`config.mk`:
```
export PLATFORM = asap7
export DESIGN_NAME = axi_achan_bridge
export DESIGN_NICKNAME = d
export VERILOG_FILES = /design/src/rtl/axi_achan_bridge.sv
export SDC_FILE = /design/constraint.sdc
export NUM_CORES = 1
export LEC_CHECK = 0
export BUFFER_PORTS_ARGS = -buffer_cell BUFx2_ASAP7_75t_R
export CELL_PAD_IN_SITES_DETAIL_PLACEMENT = 0
export CELL_PAD_IN_SITES_GLOBAL_PLACEMENT = 1
export CORE_AREA = 0.8 0.8 13 13.2
export CORNER = TC
export DETAILED_ROUTE_END_ITERATION = 10
export DIE_AREA = 0 0 13.8 14
export GPL_TIMING_DRIVEN = 1
export PLACE_DENSITY = 0.92
export SLEW_MARGIN = 20
export SYNTH_ARGS = -nofsm -noshare
export SYNTH_HDL_FRONTEND = slang
export SYNTH_SLANG_ARGS = --single-unit
```
`constraint.sdc`:
```
# times in ps, capacitances in fF
create_clock -name axi_clk -period 400 [get_ports axi_clk]
set_input_delay 120 -clock axi_clk [delete_from_list [all_inputs] [get_ports axi_clk]]
set_output_delay 120 -clock axi_clk [all_outputs]
set_load 2 [all_outputs]
```
`src/rtl/axi_achan_bridge.sv`:
```
// -----------------------------------------------------------------------------
// axi_achan_bridge
//
// Registered adapter from the memory checker's combined address channel onto
// the DDR master's separate AW and AR channels. A single holding register
// carries one request at a time. It is reloaded in the same cycle it fires, so
// a stream can move at one request per clock. Per-direction credit counters
// limit the number of uncompleted bursts. The adapter watches the B and R
// channels and raises sticky error flags for:
//   - non-OKAY responses,
//   - completions that arrive when nothing is outstanding,
//   - traffic that stops making progress.
//
// Ports
//   axi_clk, rstn              memory-domain clock, async active-low reset
//   s_a*                       combined-channel request (atype 1 = write)
//   m_awvalid/m_awready        write-address handshake
//   m_arvalid/m_arready        read-address handshake
//   m_a*                       registered payload, shared by AW and AR
//   m_b*, m_r*                 B/R channel monitors (inputs only)
//   clr_err                    clears the sticky error flags
//   wr_outstanding, rd_outstanding   live credit counts
//   idle                       registered: no held request, both counts zero
//   err_resp, err_underflow, err_timeout   sticky error flags
// -----------------------------------------------------------------------------
module axi_achan_bridge #(
  parameter int ADDR_WIDTH      = 32,
  parameter int ID_WIDTH        = 8,
  parameter int MAX_OUTSTANDING = 4,
  parameter int TIMEOUT_CYCLES  = 65535
) (
  input  logic                  axi_clk,
  input  logic                  rstn,
  input  logic [ID_WIDTH-1:0]   s_aid,
  input  logic [ADDR_WIDTH-1:0] s_aaddr,
  input  logic [7:0]            s_alen,
  input  logic [2:0]            s_asize,
  input  logic [1:0]            s_aburst,
  input  logic [1:0]            s_alock,
  input  logic                  s_avalid,
  input  logic                  s_atype,
  output logic                  s_aready,
  output logic                  m_awvalid,
  input  logic                  m_awready,
  output logic                  m_arvalid,
  input  logic                  m_arready,
  output logic [ID_WIDTH-1:0]   m_aid,
  output logic [ADDR_WIDTH-1:0] m_aaddr,
  output logic [7:0]            m_alen,
  output logic [2:0]            m_asize,
  output logic [1:0]            m_aburst,
  output logic [1:0]            m_alock,
  input  logic                  m_bvalid,
  input  logic                  m_bready,
  input  logic [1:0]            m_bresp,
  input  logic                  m_rvalid,
  input  logic                  m_rready,
  input  logic                  m_rlast,
  input  logic [1:0]            m_rresp,
  input  logic                  clr_err,
  output logic [3:0]            wr_outstanding,
  output logic [3:0]            rd_outstanding,
  output logic                  idle,
  output logic                  err_resp,
  output logic                  err_underflow,
  output logic                  err_timeout
);

  localparam logic [3:0] MAX_CNT = 4'(MAX_OUTSTANDING);
  localparam int         WD_W    = $clog2(TIMEOUT_CYCLES + 1);
  localparam logic [WD_W-1:0] WD_MAX = WD_W'(TIMEOUT_CYCLES);

  typedef enum logic {EMPTY = 1'b0, HELD = 1'b1} state_t;

  state_t state, state_nxt;
  logic   htype;
  logic   accept, out_fire, b_done, r_beat, r_done, credit_ok;
  logic [3:0] wr_nxt, rd_nxt;
  logic [WD_W-1:0] wd_cnt, wd_nxt;
  logic   wd_clr, wd_set;
  logic   resp_set, unf_set;

  // Credit count update. A simultaneous increment and decrement cancel out.
  // A decrement at zero holds the count at zero; the caller flags underflow.
  function automatic logic [3:0] cnt_update(input logic [3:0] cnt,
                                            input logic inc, input logic dec);
    logic [3:0] res;
    res = cnt;
    if (inc && !dec)
      res = cnt + 4'd1;
    else if (dec && !inc && (cnt != 4'd0))
      res = cnt - 4'd1;
    return res;
  endfunction

  // Watchdog increment, saturating at the timeout value.
  function automatic logic [WD_W-1:0] wd_sat_inc(input logic [WD_W-1:0] cnt);
    logic [WD_W-1:0] res;
    res = (cnt == WD_MAX) ? cnt : cnt + WD_W'(1);
    return res;
  endfunction

  assign m_awvalid = (state == HELD) &  htype;
  assign m_arvalid = (state == HELD) & ~htype;

  assign out_fire  = (m_awvalid & m_awready) | (m_arvalid & m_arready);
  assign b_done    = m_bvalid & m_bready;
  assign r_beat    = m_rvalid & m_rready;
  assign r_done    = r_beat & m_rlast;

  assign credit_ok = s_atype ? (wr_outstanding < MAX_CNT) : (rd_outstanding < MAX_CNT);
  // Gating with rstn keeps ready low throughout reset. Ready looks only at the
  // holding register and the credits, never at the B/R valids.
  assign s_aready  = rstn & ((state == EMPTY) | out_fire) & credit_ok;
  assign accept    = s_avalid & s_aready;

  always_comb begin
    state_nxt = state;
    if (accept)
      state_nxt = HELD;
    else if (out_fire)
      state_nxt = EMPTY;
  end

  always_ff @(posedge axi_clk or negedge rstn) begin
    if (!rstn)
      state <= EMPTY;
    else
      state <= state_nxt;
  end

  // Holding register: loads only on accept, so the payload stays stable until fire.
  always_ff @(posedge axi_clk or negedge rstn) begin
    if (!rstn) begin
      htype    <= 1'b0;
      m_aid    <= '0;
      m_aaddr  <= '0;
      m_alen   <= '0;
      m_asize  <= '0;
      m_aburst <= '0;
      m_alock  <= '0;
    end else if (accept) begin
      htype    <= s_atype;
      m_aid    <= s_aid;
      m_aaddr  <= s_aaddr;
      m_alen   <= s_alen;
      m_asize  <= s_asize;
      m_aburst <= s_aburst;
      m_alock  <= s_alock;
    end
  end

  assign wr_nxt = cnt_update(wr_outstanding, accept &  s_atype, b_done);
  assign rd_nxt = cnt_update(rd_outstanding, accept & ~s_atype, r_done);

  always_ff @(posedge axi_clk or negedge rstn) begin
    if (!rstn) begin
      wr_outstanding <= 4'd0;
      rd_outstanding <= 4'd0;
      idle           <= 1'b1;
    end else begin
      wr_outstanding <= wr_nxt;
      rd_outstanding <= rd_nxt;
      idle           <= (state_nxt == EMPTY) && (wr_nxt == 4'd0) && (rd_nxt == 4'd0);
    end
  end

  // The watchdog counts cycles without any handshake while work is pending.
  // err_timeout fires on the transition into the saturated value only. That
  // way clr_err can clear it while the stall persists.
  assign wd_clr = accept | out_fire | b_done | r_beat | idle;
  assign wd_nxt = wd_clr ? '0 : wd_sat_inc(wd_cnt);
  assign wd_set = ~wd_clr & (wd_cnt == WD_MAX - WD_W'(1));

  assign resp_set = (b_done & (m_bresp != 2'b00)) | (r_beat & (m_rresp != 2'b00));
  assign unf_set  = (b_done & (wr_outstanding == 4'd0)) | (r_done & (rd_outstanding == 4'd0));

  always_ff @(posedge axi_clk or negedge rstn) begin
    if (!rstn) begin
      wd_cnt        <= '0;
      err_resp      <= 1'b0;
      err_underflow <= 1'b0;
      err_timeout   <= 1'b0;
    end else begin
      wd_cnt        <= wd_nxt;
      err_resp      <= resp_set | (err_resp      & ~clr_err);
      err_underflow <= unf_set  | (err_underflow & ~clr_err);
      err_timeout   <= wd_set   | (err_timeout   & ~clr_err);
    end
  end

endmodule

```
# After elaboration in Yosys (flattened, before gate mapping)
# Index checks and enable logic that the tools add are counted.
dict set report op_classes {
  n_mux 9
  n_lt_le_gt_ge 2
  n_div 0
  multipliers 0
  reduce_logical 20
  n_bitwise 37
  eq_ne 3
  n_shift 0
  add_sub_neg 5
}
# cell count
set op_table {}
lappend op_table {{$eq A16 B16 Y1 const B} 2}
lappend op_table {{$mux W16} 2}
lappend op_table {{$and A1 B1 Y1} 20}
lappend op_table {{$add A16 B1 Y16 const B} 1}
lappend op_table {{$logic_not A4 Y1} 4}
lappend op_table {{$mux W4} 4}
lappend op_table {{$or A1 B1 Y1} 11}
lappend op_table {{$add A4 B1 Y4 const B} 2}
lappend op_table {{$logic_and A1 B1 Y1} 8}
lappend op_table {{$lt A4 B3 Y1 const B} 2}
lappend op_table {{$reduce_bool A4 Y1} 2}
lappend op_table {{$sub A4 B1 Y4 const B} 2}
lappend op_table {{$not A1 Y1} 6}
lappend op_table {{$logic_not A1 Y1} 4}
lappend op_table {{$reduce_bool A2 Y1} 2}
lappend op_table {{$mux W1} 3}
lappend op_table {{$ne A2 B2 Y1 const B} 1}
dict set report totals {
  latch_bits 0
  romBits 0
  reg_bits 85
  mem_count 0
  ram_bits 0
  inputBits 71
  wordCells 91
  output_inout_bits 70
}

# Logic depth before layout (Yosys ltp)
# Gate-level depths: netlist (run 1).
dict set report logic_depth {
  word_depth 17
  depth_mapped 7
}

# Worst setup path after synthesis (run 1)
# OpenSTA, ideal clock, no wires.
dict set report synth_path {
  path_type {in2out}
  start {in m_arready}
  end {out s_aready}
  required_ps 280.0
  cell_stages 5
  path_slack_ps 31.8
  arrival_ps 248.2
  path_buffers 1
  path_cell_list {AND2x2 AO211x2 NAND2x1 NOR2x1 BUFx2}
}
dict set report synth_between {
  elab_chain_len 5
}
# element line
set synth_lines {}
lappend synth_lines {{start: declaration} 46} ;# input logic m_arready,
lappend synth_lines {{$and A1 B1 Y1} 106} ;# assign out_fire = (m_awvalid & m_awready) | (m_arvalid & m_arready);
lappend synth_lines {{$or A1 B1 Y1} 106}
lappend synth_lines {{$or A1 B1 Y1} 114} ;# assign s_aready = rstn & ((state == EMPTY) | out_fire) & credit_ok;
lappend synth_lines {{$and A1 B1 Y1 (2 in series)} 114}
lappend synth_lines {{end: declaration} 42} ;# output logic s_aready,
# Every way passes these cells.

# Final worst setup path (run 1)
dict set report layout_path {
  start {reg htype}
  end {out s_aready}
}
dict set report layout_between {
  elab_chain_len 7
}
# element line
set layout_lines {}
lappend layout_lines {{start: declaration} 76} ;# logic htype;
lappend layout_lines {{start signal: assignment} 143} ;# htype <= s_atype;
lappend layout_lines {{$not A1 Y1} 104} ;# assign m_arvalid = (state == HELD) & ~htype;
lappend layout_lines {{$and A1 B1 Y1} 104}
lappend layout_lines {{$and A1 B1 Y1} 106}
lappend layout_lines {{$or A1 B1 Y1 *} 106}
lappend layout_lines {{$or A1 B1 Y1 *} 114}
lappend layout_lines {{$and A1 B1 Y1 * (2 in series)} 114}
# Every way passes the cells marked *; elsewhere a longest branch is shown, timed or not.

==> impl_metrics.toml, run 1 <==
[status]
status = "complete, no violations"

[setup_path]
r2r-end = "m_aaddr[6]"
cp_slowest_cell = "DFFASRHQNx1"
critical_path_class = "register to primary output"
slowest_delay_ps = 75
cp_top_family = "flip-flops"
reg2reg_depth = 5
endpoint_kind = "primary output"
worstPathCellList = "AND2x2 -> AO211x2 -> NAND2x1 -> NOR2x1 -> BUFx2"
critPathMaxFanout = 6
critPathBufInv = 1
r2r_start = "rd_outstanding[2]"
startpoint_type = "register"
cp.required_ps = 280
arrival_ps = 262
rrSetupSlack_ps = 72

[grt]
grt_first_pass_wirelength_um = 2060
m2_usage_pct = 18.9
grt_max_degree = 61
use_m3_pct = 15.6
grt_pass1_vias = 4464
grt_usage_pct = 8.23
busiest_layer = "M2"
overflow = 0
use_m4_pct = 2.55

[route]
dr.first_iter.drc_count = 120
vias_per_cell = 6.40
finalWirelength_um = 1270
first_pass_iters = 4
drc = 0
vias = 4666
wl_per_cell_um = 1.74
drtAntennaViolNets = 0

[run]
maxCapViolations = 0

[cts]
clk_latency_ps = 65
clock-sinks = 85
cts_setup_buffers = 0
cts_tree = "built"
cts_max_level = 3
clockRootBuffer = "BUFx4"
clk_path_buf_depth = 2
cts_buffers = 9
clk_pin_slew_worst_paths_ps = 26

[power]
power.share.combinational_pct = 42.9
powerDensity_nw_per_um2 = 13000
peakVddDrop_v = 0.00281
p_switching_uw = 370
p_seq_share_pct = 41.0
p_leak_uw = 0.0502
p_int_uw = 629
clkPwrFrac_pct = 16.2
switching_share_pct = 37.0

[logic_synthesis]
syn_avg_cell_area_um2 = 0.143
synth_area_leaders = "DFFASRHQNx1, AND3x1, AO21x1, INVx1, NAND2x1"
synth_area_leader_cell = "DFFASRHQNx1"
netlist-cell-type-count = 31
syn-cell-area_um2 = 59.2
synth-seq-cells = 85
seq_area_frac_synth_pct = 54.5
yosys_warnings = 1
netlist_instances = 413
synth_top_area_share_pct = 54.5

[place]
dp.cells = 713
dp_hpwl_um = 938
port_buffers = 140
gp_congestion = 0.573

[sta]
slew_headroom_pct = 43.0
period_share_pct = 95.5
setup_violations = 0
final.min_clock_period_ps = 382
fin_skew_ps = 4.92
tightest_slew_ps = 182
rsz0062_at_grt = "false"
drv_slew = 0
fmax_mhz = 2620
setup_tns_ps = 0
hold_viol_final = 0

[finish]
utilization_pct = 51.9
drive_gt1_share_pct = 31.0
synthToLayoutAreaGrowth_pct = 29.4
fillers = 762
multi_input_area_um2 = 21.9
fin_nets = 705
fin_cells = 729
regArea_um2 = 32.2
antenna_cells = 0

[worst_hold_path]
hold_path.startpoint = "wd_cnt[15]"
hold_class = "register to register"
worst_hold_path.endpoint = "wd_cnt[15]"
whs_path_depth = 1

[die]
rows = 45
die_h_um = 14
start_util_pct = 40.1
io_pins = 141
design.core.area_um2 = 148
die_w_um = 13.8
floorplan.die_area_um2 = 193
cells in the final DEF (no fill, tap or decap), types with 10 or more instances in the layout:
cell type    synthesis  layout
DFFASRHQNx1         85      85
OA21x2              10      10
AND3x1              65      65
INVx1               80      79
NAND2x1             18      18
TIEHIx1              1      85
AO21x1              61      61
NOR2x1              10      10
BUFx2               20     140
OR3x1               10      10
cell type report:
class | instances | area share [%]
flip-flops and latches | 85 | 42.1
multi-input cells | 227 | 28.6
repair buffers | 146 | 14.0
tie cells | 85 | 4.86
inverters | 80 | 4.59
well taps | 90 | 3.43
clock buffers | 12 | 1.92
clock inverters | 4 | 0.457
through the flow:
| stage | area, µm² | power [µW] | hold WS [ps] | setup slack [ps] |
|---|---|---|---|---|
| after floorplan | 62.8 | 698 | 55.3 | 31.8 |
| after global placement | 74.7 | 840 | 57.9 | 30.4 |
| after detailed placement | 74.7 | 845 | 57.6 | 29.8 |
| after CTS | 76.5 | 1000 | 57.6 | 8.65 |
| after global routing | 76.6 | 1040 | 59.0 | 5.41 |
| final | 76.6 | 999 | 57.6 | 18.2 |
cell usage after synthesis:
| library cell | n |
|---|---|
| AO211x2 | 1 |
| OR4x1 | 6 |
| NOR2x1 | 10 |
| AOI22x1 | 1 |
| AOI21x1 | 2 |
| AO31x2 | 1 |
| OA21x2 | 10 |
| TIEHIx1 | 1 |
| AO22x1 | 1 |
| INVx1 | 80 |
| OR2x2 | 2 |
| NAND2x1 | 18 |
| OAI21x1 | 2 |
| BUFx2 | 20 |
| XOR2x2 | 2 |
| XNOR2x1 | 1 |
| AO32x1 | 1 |
| AND3x1 | 65 |
| OR5x1 | 2 |
| XNOR2x2 | 4 |
| AO221x1 | 1 |
| AO21x1 | 61 |
| AND5x1 | 6 |
| OA211x2 | 6 |
| NAND3x1 | 1 |
| OR3x1 | 10 |
| AND4x1 | 2 |
| DFFASRHQNx1 | 85 |
| AOI221x1 | 1 |
| AOI211x1 | 1 |
| AND2x2 | 9 |
registers in the layout, indices dropped and copies added, names as in the netlist:
| register | count |
|---|---|
| idle | 1 |
| wd_cnt | 16 |
| htype | 1 |
| err_timeout | 1 |
| rd_outstanding | 4 |
| m_asize | 3 |
| err_resp | 1 |
| state | 1 |
| m_alock | 2 |
| m_alen | 8 |
| m_aaddr | 32 |
| m_aid | 8 |
| m_aburst | 2 |
| wr_outstanding | 4 |
| err_underflow | 1 |
power groups by stage:
stage               Sequential, µW  Combinational (µW)  Clock, µW
finish                         409                 428        161
detailed placement             417                 428          0
floorplan                      407                 291          0
global placement               415                 425          0
global route                   415                 451        171
CTS                            409                 430        164
cell families after synthesis:
logic type / count (synthesis) / synth area share (%)
AO/OA/AOI/OAI: 89 / 15.1
XOR/XNOR: 7 / 1.92
buffers and inverters: 100 / 8.38
flip-flops: 85 / 54.5
other: 1 / 0.0739
AND/OR/NAND/NOR: 131 / 20.1
worst max path at each step:
| stage | start | endpoint | slack, ps | cells after the start |
|---|---|---|---|---|
| floorplan | m_arready | s_aready | 32 | 5 |
| global placement | m_arready | s_aready | 30 | 6 |
| detailed placement | m_arready | s_aready | 30 | 6 |
| CTS | htype | s_aready | 9 | 5 |
| global route | htype | s_aready | 5 | 5 |
| finish | htype | s_aready | 18 | 5 |
repair_timing:
action                                  CTS  global route
hold endpoints to repair                  0             0
endpoints found under the setup margin    0             1
hold buffers                              0             0
gates resized for setup                   0             1
per-layer routing:
layer	wire [µm]	up-vias
M2	481	2510
M4	140	88
M3	582	350
M6	0	0
M5	68	0
M1	-	1718
M7	0	-
(Power assumes the default switching activity.)
==> run 2: changes to the inputs <==
--- a/config.mk
+++ b/config.mk
@@ -5,15 +5,16 @@
 export SDC_FILE = /design/constraint.sdc
 export NUM_CORES = 1
 export LEC_CHECK = 0
+export ABC_AREA = 1
 export BUFFER_PORTS_ARGS = -buffer_cell BUFx2_ASAP7_75t_R
 export CELL_PAD_IN_SITES_DETAIL_PLACEMENT = 0
 export CELL_PAD_IN_SITES_GLOBAL_PLACEMENT = 1
-export CORE_AREA = 0.8 0.8 13 13.2
+export CORE_AREA = 0.8 0.8 13.2 13.4
 export CORNER = TC
 export DETAILED_ROUTE_END_ITERATION = 10
-export DIE_AREA = 0 0 13.8 14
+export DIE_AREA = 0 0 14 14.2
 export GPL_TIMING_DRIVEN = 1
-export PLACE_DENSITY = 0.92
+export PLACE_DENSITY = 0.93
 export SLEW_MARGIN = 20
 export SYNTH_ARGS = -nofsm -noshare
 export SYNTH_HDL_FRONTEND = slang
==> impl_metrics.toml, run 2 <==
[die]
io_pins = 141
rows = 46
floorplan.die_area_um2 = 199
start_util_pct = 40.9
die_w_um = 14
design.core.area_um2 = 154
die_h_um = 14.2

[worst_hold_path]
whs_path_depth = 1
worst_hold_path.endpoint = "wd_cnt[2]"
hold_path.startpoint = "wd_cnt[2]"
hold_class = "register to register"

[power]
p_leak_uw = 0.0514
peakVddDrop_v = 0.00293
powerDensity_nw_per_um2 = 14300

[setup_path]
r2r-end = "wd_cnt[11]"
r2r_start = "wd_cnt[0]"
cp.required_ps = 280
endpoint_kind = "primary output"
rrSetupSlack_ps = 57
critical_path_class = "register to primary output"
arrival_ps = 265
startpoint_type = "register"
reg2reg_depth = 10
critPathMaxFanout = 3

[route]
vias_per_cell = 5.72
drtAntennaViolNets = 0
wl_per_cell_um = 1.57
first_pass_iters = 4
drc = 0
vias = 4397
finalWirelength_um = 1210
dr.first_iter.drc_count = 73

[grt]
grt_usage_pct = 7.67
overflow = 0
grt_max_degree = 86
grt_pass1_vias = 4326
grt_first_pass_wirelength_um = 1970

[run]
maxCapViolations = 0

[cts]
ctsHoldBuffers = 0
clk_latency_ps = 65
clk_pin_slew_worst_paths_ps = 25
cts_resized = 0
clk_path_buf_depth = 2
cts_setup_buffers = 0
clockRootBuffer = "BUFx4"
cts_max_level = 3
clock-sinks = 85
cts_buffers = 9
cts_tree = "built"

[finish]
synthToLayoutAreaGrowth_pct = 29.2
layout_commonest_cell = "BUFx2"
largest_reg_flops = 32
antenna_cells = 0
design_area_um2 = 81.1
drive_gt1_share_pct = 31.5
layout_common_cells = "BUFx2, INVx1, DFFASRHQNx1, TIEHIx1, AO21x1"
reg_top3 = "m_aaddr x32, wd_cnt x16"
max_flop_register = "m_aaddr"
fin_nets = 743

[place]
port_buffers = 140
dp_hpwl_um = 941
gp_congestion = 0.573
dpl-instance-area_um2 = 78.9

[sta]
setup_tns_ps = 0
rsz0062_at_grt = "false"
hold_viol_final = 0
period_share_pct = 96.3
slew_headroom_pct = 48.7
whs_ps = 57.4
fin_skew_ps = 4.65
tightest_slew_ps = 164
setup_violations = 0
fmax_mhz = 2600
final.min_clock_period_ps = 385
drv_slew = 0

[logic_synthesis]
synth_area_leaders = "DFFASRHQNx1, AO21x1, NOR2x1, INVx1, XOR2x2"
synth_common_cells = "INVx1, DFFASRHQNx1, AO21x1, NOR2x1, BUFx2"
syn-cell-area_um2 = 62.8
synth_area_leader_cell = "DFFASRHQNx1"
synth_flop_cell = "DFFASRHQNx1"
syn_avg_cell_area_um2 = 0.142
synth.most_common_cell = "INVx1"
yosys_warnings = 1
synthArstFlopShare_pct = 100
synth_top_area_share_pct = 51.3
synth-seq-cells = 85
netlist-cell-type-count = 30
seq_area_frac_synth_pct = 51.3
netlist_instances = 441

[status]
status = "complete, no violations"
run 2: changes by cell type after synthesis, moves of 7 or more:
cell / delta
AND3x1: -59
NOR2x1: +55
INVx1: +20
OAI21x1: +11
AO21x1: +10
XOR2x2: +10
AOI21x1: +8
OR3x1: -8
NAND2x1: -7
run 2: through the flow:
step | worst slack, ps | cells | utilization, % | total power, µW
2_1_floorplan | 39.4 | 525 | - | 837
3_3_place_gp | 22.3 | 749 | 51.4 | 990
3_5_place_dp | 14.6 | 749 | 51.4 | 998
4_1_cts | 1.86 | 765 | 52.6 | 1160
5_1_grt | 3.42 | 769 | 52.8 | 1210
6_report | 15.0 | 769 | 52.8 | 1160
run 2: worst max-delay path: stages, from the launching register on:
cell         delay (ps)
DFFASRHQNx1          73
BUFx3                28
NOR2x2               14
NAND2x2              15
NAND3x2              20
NAND2x2              16
INVx1                12
BUFx2                22
run 2: worst max-delay path by stage:
| stage | startpoint | endpoint | slack [ps] |
|---|---|---|---|
| final | state | s_aready | 15 |
| after global routing | state | s_aready | 3 |
| after CTS | state | s_aready | 2 |
| after detailed placement | s_atype | idle | 15 |
| after global placement | s_atype | idle | 22 |
| after floorplan | s_atype | idle | 39 |
run 2: cell type report:
class | count | area, µm²
flip-flops and latches | 85 | 32.2
repair buffers | 152 | 11.4
clock inverters | 4 | 0.321
multi-input cells | 235 | 24.6
inverters | 104 | 4.68
clock buffers | 12 | 1.53
well taps | 92 | 2.68
tie cells | 85 | 3.72
fillers | 763 | 72.5
run 2: cells by family after synthesis:
kind of cell	synth area share [%]
and+or+nand+nor	20.3
buffers and inverters	9.45
AOI/OAI and AO/OA	15.8
DFF	51.3
xor gates and xnor gates	3.06
other	0.0697
run 2: routing by layer:
layer	track usage (%)	up-vias	wire length (µm)
M7	0	-	0
M6	0	0	0
M5	3.25	0	68
M4	2.82	78	126
M3	15.0	253	567
M2	16.7	2346	448
M1	-	1720	-
run 2: power by group:
group	switching, µW	internal, µW	total [µW]
Combinational	286	263	549
Sequential	84.6	365	449
Clock	86.9	76.4	163
Total	458	703	1160
==> run 3: changes to the inputs <==
--- a/config.mk
+++ b/config.mk
@@ -9,12 +9,13 @@
 export BUFFER_PORTS_ARGS = -buffer_cell BUFx2_ASAP7_75t_R
 export CELL_PAD_IN_SITES_DETAIL_PLACEMENT = 0
 export CELL_PAD_IN_SITES_GLOBAL_PLACEMENT = 1
-export CORE_AREA = 0.8 0.8 13.2 13.4
+export CORE_AREA = 0.8 0.8 13 13.2
 export CORNER = TC
+export CTS_BUF_LIST = BUFx4_ASAP7_75t_R BUFx8_ASAP7_75t_R
 export DETAILED_ROUTE_END_ITERATION = 10
-export DIE_AREA = 0 0 14 14.2
+export DIE_AREA = 0 0 13.8 14
 export GPL_TIMING_DRIVEN = 1
-export PLACE_DENSITY = 0.93
+export PLACE_DENSITY = 0.95
 export SLEW_MARGIN = 20
 export SYNTH_ARGS = -nofsm -noshare
 export SYNTH_HDL_FRONTEND = slang
==> impl_metrics.toml, run 3 (synthesis gave the netlist of run 2 again) <==
[die]
die_h_um = 14
rows = 45
io_pins = 141
design.core.area_um2 = 148
die_w_um = 13.8
floorplan.die_area_um2 = 193
start_util_pct = 42.5

[setup_path]
arrival_ps = 263
rrSetupSlack_ps = 53
startpoint_type = "register"
reg2reg_depth = 10
cp.required_ps = 280
critPathMaxFanout = 3
critical_path_class = "register to primary output"
endpoint_kind = "primary output"
r2r-end = "wd_cnt[11]"
r2r_start = "wd_cnt[0]"

[finish]
multi_input_area_um2 = 24.6
regArea_um2 = 32.2
fin_cells = 764
fillers = 784
synthToLayoutAreaGrowth_pct = 28.8
layout_common_cells = "BUFx2, INVx1, DFFASRHQNx1, TIEHIx1, AO21x1"
antenna_cells = 0
layout_commonest_cell = "BUFx2"
max_flop_register = "m_aaddr"
fin_nets = 740
drive_gt1_share_pct = 31.2
utilization_pct = 54.8
largest_reg_flops = 32
reg_top3 = "m_aaddr x32, wd_cnt x16"

[sta]
final.min_clock_period_ps = 383
rsz0062_at_grt = "false"
setup_violations = 0
hold_viol_final = 0
slew_headroom_pct = 34.6
fin_skew_ps = 5.48
fmax_mhz = 2610
tightest_slew_ps = 209
drv_slew = 0
whs_ps = 57.8
setup_tns_ps = 0
period_share_pct = 95.8

[cts]
cts_max_level = 3
clock-sinks = 85
clk_pin_slew_worst_paths_ps = 26
cts_buffers = 9
cts_resized = 0
cts_tree = "built"
ctsHoldBuffers = 0
cts_setup_buffers = 0
clockRootBuffer = "BUFx4"
clk_latency_ps = 65
clk_path_buf_depth = 2

[place]
port_buffers = 140
gp_congestion = 0.548
dp_hpwl_um = 953
dp.cells = 745

[grt]
overflow = 0
grt_pass1_vias = 4338
grt_usage_pct = 8.16
grt_max_degree = 86
grt_first_pass_wirelength_um = 2050

[route]
first_pass_iters = 3
drc = 0
vias_per_cell = 5.76
drtAntennaViolNets = 0
vias = 4397
dr.first_iter.drc_count = 102
wl_per_cell_um = 1.62
finalWirelength_um = 1240

[power]
p_leak_uw = 0.0513
powerDensity_nw_per_um2 = 14300
peakVddDrop_v = 0.00315

[run]
maxCapViolations = 0

[status]
status = "complete, no violations"

[worst_hold_path]
whs_path_depth = 1
hold_path.startpoint = "wd_cnt[2]"
worst_hold_path.endpoint = "wd_cnt[2]"
hold_class = "register to register"
[run 3: cell types whose count changed in the layout (fill, tap and decap cells not counted)]
cell    before  now
BUFx8        0    4
BUFx3       10    7
INVx3        4    1
BUFx10       3    1
INVx4        0    2
BUFx4        9   10
BUFx6f       2    1
INVx5        1    0
[run 3: through the flow]
| step | cell area [µm²] | total power (µW) | setup slack (ps) |
|---|---|---|---|
| 3_5_place_dp | 78.7 | 998 | 5.52 |
| 3_3_place_gp | 78.7 | 990 | 14.5 |
| 4_1_cts | 80.6 | 1160 | 2.05 |
| 6_report | 80.9 | 1160 | 16.9 |
| 2_1_floorplan | 66.5 | 837 | 39.4 |
| 5_1_grt | 80.9 | 1210 | 1.32 |
[run 3: layout make-up]
cell class,instances,area share (%)
flip-flops and latches,85,39.8
multi-input cells,235,30.4
repair buffers,149,13.8
inverters,104,5.78
tie cells,85,4.60
well taps,90,3.24
clock buffers,14,2.13
clock inverters,2,0.216
[run 3: layer usage]
metal / GRT usage (%) / wire, µm / share of wire (%)
M6: 0 / 0 / 0
M5: 3.92 / 71 / 5.7
M7: 0 / 0 / 0
M3: 15.4 / 566 / 46
M2: 18.1 / 472 / 38
M4: 2.96 / 126 / 10
[run 3: worst max path at each step]
stage | cells past startpoint | to | start
floorplan | 13 | idle | s_atype
global placement | 13 | idle | s_atype
detailed placement | 13 | idle | s_atype
CTS | 6 | s_aready | state
global route | 6 | s_aready | state
finish | 6 | s_aready | state
[run 3: report_power, final]
group | switching (µW) | internal (µW)
clock | 82.9 | 80.5
combinational | 287 | 260
sequential | 84.5 | 365
total | 454 | 705
[run 3: critical path, cell delays in order, from the launching register on]
cell         delay, ps
DFFASRHQNx1         79
INVx2               24
NAND3x1             21
NAND3x2             26
NAND2x2             15
INVx1               12
BUFx2               22
